File: src/rtl/ascon_permutation.sv
// ascon_permutation: iterative Ascon p^a engine on the 320-bit state.
// Word order: x0 = [319:256], x1 = [255:192], x2 = [191:128], x3 = [127:64], x4 = [63:0].
// Default build: one round per clock.
// Optional build macro ASCON_PERM_UNROLL2_EN: two cascaded rounds per clock,
// with a single round on the last edge when the round count is odd.
module ascon_permutation (
    input  logic         clk_i,
    input  logic         rst_ni,
    input  logic         start_i,
    input  logic [3:0]   rounds_i,
    input  logic [319:0] state_i,
    output logic [319:0] state_o,
    output logic         busy_o,
    output logic         done_o
);

    localparam logic [0:0] ST_IDLE = 1'b0;
    localparam logic [0:0] ST_RUN  = 1'b1;

    logic [0:0]   fsm_q, fsm_d;
    logic [3:0]   r_q, r_d;
    logic [319:0] state_q, state_d;
    logic         done_q, done_d;

    logic [3:0]   rounds_clamp_s;
    logic [319:0] round1_s;
`ifdef ASCON_PERM_UNROLL2_EN
    logic [319:0] round2_s;
`endif

    // 64-bit rotate right by a fixed amount
    function automatic logic [63:0] rotr64(input logic [63:0] v, input int n);
        return (v >> n) | (v << (64 - n));
    endfunction

    // One complete Ascon round (constant, S-box layer, linear layer) with constant index r
    function automatic logic [319:0] ascon_round(input logic [319:0] s, input logic [3:0] r);
        logic [63:0] x0, x1, x2, x3, x4;
        logic [63:0] t0, t1, t2, t3, t4;
        x0 = s[319:256];
        x1 = s[255:192];
        x2 = s[191:128];
        x3 = s[127:64];
        x4 = s[63:0];
        // round constant: high nibble counts down from 0xf, low nibble counts up
        x2 = x2 ^ {56'h0, 4'd15 - r, r};
        // bitsliced 5-bit S-box
        x0 = x0 ^ x4;
        x4 = x4 ^ x3;
        x2 = x2 ^ x1;
        t0 = ~x0 & x1;
        t1 = ~x1 & x2;
        t2 = ~x2 & x3;
        t3 = ~x3 & x4;
        t4 = ~x4 & x0;
        x0 = x0 ^ t1;
        x1 = x1 ^ t2;
        x2 = x2 ^ t3;
        x3 = x3 ^ t4;
        x4 = x4 ^ t0;
        x1 = x1 ^ x0;
        x0 = x0 ^ x4;
        x3 = x3 ^ x2;
        x2 = ~x2;
        // per-word linear diffusion
        x0 = x0 ^ rotr64(x0, 19) ^ rotr64(x0, 28);
        x1 = x1 ^ rotr64(x1, 61) ^ rotr64(x1, 39);
        x2 = x2 ^ rotr64(x2, 1)  ^ rotr64(x2, 6);
        x3 = x3 ^ rotr64(x3, 10) ^ rotr64(x3, 17);
        x4 = x4 ^ rotr64(x4, 7)  ^ rotr64(x4, 41);
        return {x0, x1, x2, x3, x4};
    endfunction

    // Clamp the requested round count to 0..12
    always_comb begin
        if (rounds_i > 4'd12) begin
            rounds_clamp_s = 4'd12;
        end else begin
            rounds_clamp_s = rounds_i;
        end
    end

    // Round datapath: round r, and in the unrolled build also round r+1
    always_comb begin
        round1_s = ascon_round(state_q, r_q);
`ifdef ASCON_PERM_UNROLL2_EN
        round2_s = ascon_round(round1_s, r_q + 4'd1);
`endif
    end

    // Next-state logic: accept a start while idle, step rounds while running
    always_comb begin
        fsm_d   = fsm_q;
        r_d     = r_q;
        state_d = state_q;
        done_d  = 1'b0;
        case (fsm_q)
            ST_IDLE: begin
                if (start_i) begin
                    state_d = state_i;
                    if (rounds_clamp_s == 4'd0) begin
                        // nothing to compute: report completion straight away
                        done_d = 1'b1;
                    end else begin
                        r_d   = 4'd12 - rounds_clamp_s;
                        fsm_d = ST_RUN;
                    end
                end else begin
                    fsm_d = ST_IDLE;
                end
            end
            ST_RUN: begin
`ifdef ASCON_PERM_UNROLL2_EN
                if (r_q == 4'd11) begin
                    // odd round count: only the final round is left
                    state_d = round1_s;
                    r_d     = 4'd12;
                end else begin
                    state_d = round2_s;
                    r_d     = r_q + 4'd2;
                end
`else
                state_d = round1_s;
                r_d     = r_q + 4'd1;
`endif
                if (r_d >= 4'd12) begin
                    fsm_d  = ST_IDLE;
                    done_d = 1'b1;
                    r_d    = 4'd0;
                end else begin
                    fsm_d  = ST_RUN;
                end
            end
            default: begin
                fsm_d   = ST_IDLE;
                r_d     = 4'd0;
                state_d = 320'd0;
                done_d  = 1'b0;
            end
        endcase
    end

    // State, round index, FSM and completion pulse registers
    always_ff @(posedge clk_i or negedge rst_ni) begin
        if (!rst_ni) begin
            fsm_q   <= ST_IDLE;
            r_q     <= 4'd0;
            state_q <= 320'd0;
            done_q  <= 1'b0;
        end else begin
            fsm_q   <= fsm_d;
            r_q     <= r_d;
            state_q <= state_d;
            done_q  <= done_d;
        end
    end

    assign state_o = state_q;
    assign busy_o  = (fsm_q == ST_RUN);
    assign done_o  = done_q;

endmodule

File: config.mk
export PLATFORM = ihp-sg13g2
export DESIGN_NAME = ascon_permutation
export DESIGN_NICKNAME = d
export VERILOG_FILES = /design/src/rtl/ascon_permutation.sv
export SDC_FILE = /design/constraint.sdc
export NUM_CORES = 1
export LEC_CHECK = 0
export BUFFER_PORTS_ARGS = -buffer_cell sg13g2_buf_2
export CAP_MARGIN = 25
export CORE_AREA = 20 20 338 341
export DETAILED_ROUTE_END_ITERATION = 8
export DIE_AREA = 0 0 358 361
export GPL_TIMING_DRIVEN = 0
export PLACE_DENSITY = 0.8
export SETUP_SLACK_MARGIN = 0.02
export SYNTH_ARGS = -nofsm -noshare
export SYNTH_HDL_FRONTEND = slang
export SYNTH_SLANG_ARGS = --single-unit
File: constraint.sdc
create_clock -name clk_i -period 1.2 [get_ports clk_i]
set_input_delay 0.06 -clock clk_i [delete_from_list [all_inputs] [get_ports clk_i]]
set_output_delay 0.06 -clock clk_i [all_outputs]
set_load 0.01 [all_outputs]
# Yosys cells after proc, flatten, opt, wreduce, memory -nomap -nowiden
# Index checks and enable logic that the tools add are counted.
[totals]
register_bits = 326
in_bits = 327
[op_classes]
add_sub_neg = 3
n_lt_le_gt_ge = 2
eq_ne = 2
mux = 15
n_bitwise = 44
n_reduce_logical = 2
[op_table]
columns = ["op", "n"]
rows = [
  ["64-bit XOR", 21],
  ["320-bit case mux with 2 select lines", 1],
  ["64-bit inverter", 6],
  ["64-bit bitwise AND", 5],
  ["320-bit two-way mux", 1],
  ["23-bit by 64-bit OR with 64-bit output", 1],
  ["25-bit by 64-bit OR with 64-bit output", 1],
  ["3-bit by 64-bit OR with 64-bit output", 1],
  ["36-bit by 64-bit OR with 64-bit output", 1],
  ["45-bit by 64-bit OR with 64-bit output", 1],
  ["47-bit by 64-bit OR with 64-bit output", 1],
  ["54-bit by 64-bit OR with 64-bit output", 1],
  ["57-bit by 64-bit OR with 64-bit output", 1],
  ["58-bit by 64-bit OR with 64-bit output", 1],
  ["63-bit by 64-bit OR with 64-bit output", 1],
  ["64-bit by 8-bit XOR with 64-bit output", 1],
  ["4-bit two-way mux", 4],
  ["4-bit case mux with 2 select lines", 1],
  ["4-bit subtractor (first input constant)", 2],
  ["1-bit two-way mux", 6],
  ["4-bit by 1-bit adder with 4-bit output (second input constant)", 1],
  ["4-bit >= comparator (second input constant)", 1],
  ["4-bit greater-than comparator (second input constant)", 1],
  ["4-bit logical NOT", 1],
  ["other kinds (4)", 6],
]

# Longest topological paths before layout
# Gate-level depths: netlist of the first run.
[logic_depth]
depth_word = 11
mapped_depth = 7

# Worst setup path after synthesis of the first run
# OpenSTA, ideal clock, no wires.
[synth_path]
path_type = "flip-flop to flip-flop"
from = "register r_q[2]"
to = "register state_q[197], in the netlist state_o[197]"
setup_time_ns = 0.118
arrival_time_ns = 1.124
t_required_ns = 1.082
slack_ns = -0.042
stages_incl_launch_ff = 8
n_path_buf = 1
cell_sequence = "dfrbpq_1 buf_16 xnor2_1 mux2_1 xnor2_1 xnor2_1 xnor2_1 mux2_1"
[synth_between]
elab_chain_len = 10
word_cells_on_any_way = 12
[synth_lines]
columns = ["item", "line", "source"]
rows = [
  ["from (decl)", "21", "logic [3:0] r_q, r_d;"],
  ["from (signal assigned)", "152", "r_q <= r_d;"],
  ["64-bit by 8-bit XOR with 64-bit output (*)", "46", "x2 = x2 ^ {56'h0, 4'd15 - r, r};"],
  ["64-bit XOR (*)", "50", "x2 = x2 ^ x1;"],
  ["64-bit inverter", "53", "t2 = ~x2 & x3;"],
  ["64-bit bitwise AND", "53", ""],
  ["64-bit XOR", "57", "x1 = x1 ^ t2;"],
  ["64-bit XOR (*)", "61", "x1 = x1 ^ x0;"],
  ["3-bit by 64-bit OR with 64-bit output (*)", "33", "return (v >> n) | (v << (64 - n));"],
  ["64-bit XOR (*) (2 in a row)", "67", "x1 = x1 ^ rotr64(x1, 61) ^ rotr64(x1, 39);"],
  ["320-bit case mux with 2 select lines (*)", "97", "case (fsm_q)"],
  ["to (signal assigned)", "153", "state_q <= state_d;"],
  ["to (decl)", "22", "logic [319:0] state_q, state_d;"],
]
# Mark *: on every way between the ends. The rest lies on a longest branch, timed or not.
# A chain may end at the register's enable or synchronous reset.

# Final worst setup path of the first run
[layout_path]
from = "register state_q[166], in the netlist state_o[166]"
to = "register state_q[266], in the netlist state_o[266]"
[layout_between]
elab_chain_len = 8
[layout_lines]
columns = ["item", "line", "source"]
rows = [
  ["64-bit by 8-bit XOR with 64-bit output", "46", ""],
  ["64-bit XOR", "50", ""],
  ["64-bit bitwise AND", "52", "t1 = ~x1 & x2;"],
  ["64-bit XOR", "56", "x0 = x0 ^ t1;"],
  ["64-bit XOR", "62", "x0 = x0 ^ x4;"],
  ["36-bit by 64-bit OR with 64-bit output", "33", ""],
  ["64-bit XOR", "66", "x0 = x0 ^ rotr64(x0, 19) ^ rotr64(x0, 28);"],
  ["320-bit case mux with 2 select lines", "97", ""],
]
# No other way between the ends.

==> flow_summary.ini, run 1 <==
[outcome]
status = complete, but fails checks
violations = DRC, setup timing

[grt]
grt.overflow.total = 0
antenna_found_initial = 0
grt_max_degree = 9
grt_pass1_wl_mm = 340
grt_pass1_vias = 33800
grtUsageTotal = 0.249

[clock_tree]
root_buffer = buf_16
htreeDepth = 3
clkTransAtPathRegs_ns = 0.03
cts_buffers = 50
cts_tree = built
insertion_delay_ns = 0.36
cts_buffer_depth = 3
cts_sinks = 326

[critical_path]
worstPathMaxFanout = 3
reg2reg_to = state_o[266]$_DFFE_PN0P_
startpoint_type = flop
worstPathRequired_ns = 1.41
r2r-start = state_o[166]$_DFFE_PN0P_
r2r_cells = 8
r2r_slack_ns = -0.59
cp-end-kind = flop
crit_type = reg2reg
cp.arrival_ns = 1.99

[place]
globalplace.congestion = 0.744
portBuffers = 646
dp_hpwl_mm = 179

[routing]
wl_per_cell_um = 56.4
drt_iter0_drc = 8236
dr_wl_metal3_mm = 116
wl_metal2_mm = 96.0
viasPerCell = 8.11
drt_wl_total_mm = 301
firstDrtPassIters = 9
vias = 43300
metal4_length_mm = 70.7
drc = 5
ant_nets = 0

[synth]
ys_types = 23
synth-seq-cells = 326
syn_area_per_cell_um2 = 15.0
synth.yosys.seq_area_share = 0.300
syn_inst = 3539
synth_area_mm2 = 0.0532
synthesis.nets = 3866
yosys_warnings = 1

[cells_and_area]
nNetsFinal = 5656
area_growth_pct = 48.6
multiInputGateArea_mm2 = 0.0350
regArea_mm2 = 0.0165
drive_above_1_share = 0.367
diodes = 0
nFillCells = 3126

[sta]
period_minus_slack_ns = 1.79
max_freq_mhz = 560
maxSlewViolCount = 0
worst-slew-pin-transition_ns = 0.444
setup_violations = 326
rsz0062_at_grt = yes
setup_slack_ns = -0.585
maxSlewHeadroom = 0.823
drv_fanout = 0
fin_skew_ns = 0.0439
holdWs_ns = 0.00148
post-route-period-util = 1.49
hold_violations = 0

[min_path]
hold_class = in2reg
hold_end = state_o[204]$_DFFE_PN0P_
hold_path_depth = 4
hp-start = state_i[204]

[floorplan]
num_rows = 84
dieArea_mm2 = 0.129
initial_core_util = 0.527
dieHeight_um = 361
tapCellCount = 0
core_mm2 = 0.101
ios = 649
die_x_um = 358

[job]
maxCapViolCount = 0
## cell usage in the layout, fill, tap and decap left out, drive strengths merged
cell type / Yosys / routed
xor2: 257 / 257
nor2b: 132 / 132
dlygate4sd3: 0 / 80
dlygate4sd2: 1 / 1
nand2b: 3 / 3
mux2: 343 / 343
a22oi: 1 / 1
dfrbpq: 326 / 326
buf: 429 / 2144
nor2: 6 / 6
a21oi: 69 / 69
or2: 6 / 6
nor3: 122 / 122
nand2: 440 / 440
o21ai: 438 / 438
inv: 2 / 3
and2: 58 / 58
and3: 1 / 1
xnor2: 905 / 905
## worst max-delay path by stage
| stage | startpoint | to | depth (start not counted) |
|---|---|---|---|
| CTS | r_q[1]$_DFFE_PN0P_ | state_o[196]$_DFFE_PN0P_ | 8 |
| global placement | rst_ni | state_o[162]$_DFFE_PN0P_ | 1 |
| floorplan | r_q[0]$_DFFE_PN0P_ | state_o[195]$_DFFE_PN0P_ | 7 |
| detailed placement | start_i | state_o[124]$_DFFE_PN0P_ | 8 |
| finish | state_o[166]$_DFFE_PN0P_ | state_o[266]$_DFFE_PN0P_ | 8 |
| global route | state_o[166]$_DFFE_PN0P_ | state_o[266]$_DFFE_PN0P_ | 8 |
## flip-flops by register name (all words and copies together) (netlist names)
signal and cells:
state_o 320, r_q 4, busy_o 1, done_o 1
## synth_stat cells
library cell / n / share of area
buf_4: 1 / 0.00027
nor3_1: 122 / 0.021
xnor2_1: 905 / 0.25
buf_1: 418 / 0.057
and2_1: 58 / 0.0099
mux2_1: 342 / 0.12
o21ai_1: 438 / 0.075
dfrbpq_1: 326 / 0.30
buf_2: 3 / 0.00051
and3_1: 1 / 0.00024
a21oi_1: 69 / 0.012
buf_16: 3 / 0.0026
xor2_1: 257 / 0.070
inv_1: 2 / 0.00020
nor2_1: 6 / 0.00082
buf_8: 4 / 0.0018
mux2_2: 1 / 0.00038
nor2b_1: 132 / 0.023
or2_1: 6 / 0.0010
dlygate4sd2_1: 1 / 0.00027
nand2b_1: 3 / 0.00051
nand2_1: 440 / 0.060
a22oi_1: 1 / 0.00020
## metal layers
metal / GRT usage / share of wire / vias up
Metal1: - / - / 15200
Metal2: 0.498 / 0.32 / 19300
Metal3: 0.404 / 0.39 / 6948
Metal4: 0.0849 / 0.24 / 1856
Metal5: 0.0205 / 0.059 / -
## layout make-up
class	count	area share
clock buffer	57	0.0327
clock inverter	1	0.0000919
multi-input combinational	2781	0.444
inverter	2	0.000161
sequential	326	0.208
timing repair buffer	1944	0.272
buffer	224	0.0429
## through the flow
stage                     instance area, um2   util  worst slack [ns]  TNS (ns)  std cells
final                                  79000  0.783            -0.585    -79.29       5335
after CTS                              74500  0.739            -0.296    -15.68       5025
after global placement                 59000  0.585             -3.48  -1159.73       4185
after global routing                   79000  0.783            -0.536    -77.29       5335
after floorplan                        53200      -          -0.00970   -0.0325       3539
after detailed placement               60100  0.596            -0.620   -175.85       4339
## critical path: stages (launching register included)
cell and delay (ns):
dfrbpq_2 0.19, buf_8 0.09, xor2_1 0.12, o21ai_1 0.21, xnor2_1 0.19, buf_2 0.16, xor2_1 0.30, xnor2_1 0.26
o21ai_1 0.11
## logic make-up (layout without fill, tap and decap cells)
group	count (synthesis)	in the layout	share of synthesized area
multiplexers	343	343	0.117
buffers and inverters	432	2228	0.0627
AO/OA/AOI/OAI	508	508	0.0867
flip-flops	326	326	0.300
XOR/XNOR	1162	1162	0.317
AND/OR/NAND/NOR	768	768	0.116
## repair_timing
| action | in CTS | in global routing |
|---|---|---|
| setup buffers | 768 | 330 |
| pin swaps | 684 | 733 |
| gates resized for setup | 883 | 394 |
| hold buffers | 58 | 22 |
| endpoints found under the setup margin | 361 | 345 |
| hold endpoints to repair | 57 | 22 |
Power of run 1 is left out: the tool's default activity adds up to more than one toggle a clock period on the data nets, which glitch-free logic cannot reach.
==> inputs of run 2 (changes only) <==
SETUP_SLACK_MARGIN = default   (was 0.02)
==> run 2 against run 1 <==
The flow still finishes with violations (DRC, setup timing). Count of clock-buffer cells in the layout stayed put. Critical path depth stayed put. Non-clock buffer count is 39 lower. Sequential cell count stayed put. Largest cell class unchanged.
==> flow_summary.ini, run 2 (synthesized netlist as in run 1, its figures left out) <==
[routing]
metal4_length_mm = 70.2
routed.top_layer = Metal5
wl_metal2_mm = 95.4
firstDrtPassIters = 9
ant_nets = 0
wl_per_cell_um = 57.2
dr_wl_metal3_mm = 117
vias = 42900
drc = 2
drt_wl_total_mm = 303
viasPerCell = 8.10
drt_iter0_drc = 8288

[sta]
maxSlewViolCount = 0
drv_fanout = 0
setup_slack_ns = -0.526
post-route-period-util = 1.44
maxSlewHeadroom = 0.816
hold_violations = 0
holdWs_ns = 0.0113
rsz0062_at_grt = yes
period_minus_slack_ns = 1.73
fin_skew_ns = 0.0442
max_freq_mhz = 579
setup_violations = 353
worst-slew-pin-transition_ns = 0.462

[clock_tree]
cts_buffers = 50
clkTransAtPathRegs_ns = 0.03
insertion_delay_ns = 0.35
root_buffer = buf_16
cts_buffer_depth = 3
htreeDepth = 3
cts_sinks = 326
cts_tree = built

[outcome]
status = complete, but fails checks
violations = DRC, setup timing

[critical_path]
crit_type = reg2reg
cpPeakStageDelay_ns = 0.39
cp-end-kind = flop
r2r_cells = 8
worstPathRequired_ns = 1.40
crit_slowest_cell = xnor2_1
cp.arrival_ns = 1.93
critical-path-top-delay-family = XOR/XNOR gates
crit_cells = 8
crit_chain = buf_8 -> nand2_2 -> o21ai_1 -> xnor2_1 -> buf_8 -> xor2_1 -> xnor2_1 -> o21ai_1
startpoint_type = flop
worstPathMaxFanout = 4
r2r_slack_ns = -0.53
crit_buf_inv = 2

[floorplan]
dieHeight_um = 361
num_rows = 84
ios = 649
dieArea_mm2 = 0.129
initial_core_util = 0.527
die_x_um = 358
core_mm2 = 0.101
tapCellCount = 0

[grt]
grt_max_degree = 9
grt.overflow.total = 0
grtUsageTotal = 0.250
antenna_found_initial = 0
grt_pass1_wl_mm = 341
grt_pass1_vias = 33800

[cells_and_area]
final_cell_mix = buf_2 (954), xnor2_1 (905), buf_1 (716), o21ai_1 (438), nand2_1 (410)
diodes = 0
largest_reg_flops = 320
drive_above_1_share = 0.362
nFillCells = 3198
nNetsFinal = 5617
final_area_mm2 = 0.0780
layout_commonest_cell = buf_2
area_growth_pct = 46.7

[place]
globalplace.congestion = 0.738
dp_hpwl_mm = 179
portBuffers = 646
placed_cell_area_mm2 = 0.0601

[job]
maxCapViolCount = 0

[min_path]
hold_path_depth = 4
hold_class = in2reg
[run 2: cell types whose count changed in the layout (fill, tap and decap cells not counted), sizes merged]
cell and delta:
buf -10, dlygate4sd3 -29
[run 2: area by class of cell]
type	instances	area, um2	share of cell area
Clock inverter	1	7.26	0.0000931
Clock buffer	57	2590	0.0332
Timing Repair Buffer	1949	21500	0.275
Inverter	2	12.7	0.000163
Sequential cell	326	16500	0.212
Multi-Input combinational cell	2781	34900	0.448
Buffer	180	2490	0.0319
[run 2: timing repair]
action                                  CTS  global route
pin swaps                               624           677
resized for setup                       687           469
setup buffers                           778           373
endpoints found under the hold margin    27            24
endpoints found under the setup margin  329           388
hold buffers                             27            24
[run 2: metrics by stage]
step | utilization | std cells | TNS, ns | setup WS [ns]
2_1_floorplan | - | 3539 | -0.0327 | -0.00970
3_3_place_gp | 0.585 | 4185 | -1176.78 | -3.47
3_5_place_dp | 0.596 | 4336 | -161.13 | -0.711
4_1_cts | 0.721 | 4957 | -15.73 | -0.265
5_1_grt | 0.773 | 5296 | -77.12 | -0.536
6_report | 0.773 | 5296 | -79.91 | -0.526
[run 2: final timing paths]
kind | start | to
max reg2reg | state_o[281]$_DFFE_PN0P_ | state_o[18]$_DFFE_PN0P_
min reg2reg | r_q[0]$_DFFE_PN0P_ | r_q[0]$_DFFE_PN0P_
min in group asynchronous | rst_ni | state_o[171]$_DFFE_PN0P_
max | state_o[281]$_DFFE_PN0P_ | state_o[18]$_DFFE_PN0P_
min | state_i[139] | state_o[139]$_DFFE_PN0P_
max in group asynchronous | rst_ni | state_o[220]$_DFFE_PN0P_
[run 2: tightest hold or removal path, stage by stage]
cell	delay, ns
buf_2	0.06
mux2_1	0.11
nand2_1	0.04
o21ai_1	0.05
[run 2: layer usage]
| layer | vias to the layer above | GRT usage |
|---|---|---|
| Metal5 | - | 0.0248 |
| Metal4 | 1859 | 0.0951 |
| Metal3 | 6824 | 0.402 |
| Metal2 | 19200 | 0.493 |
| Metal1 | 15100 | - |
Power of run 2 is left out for the same reason.
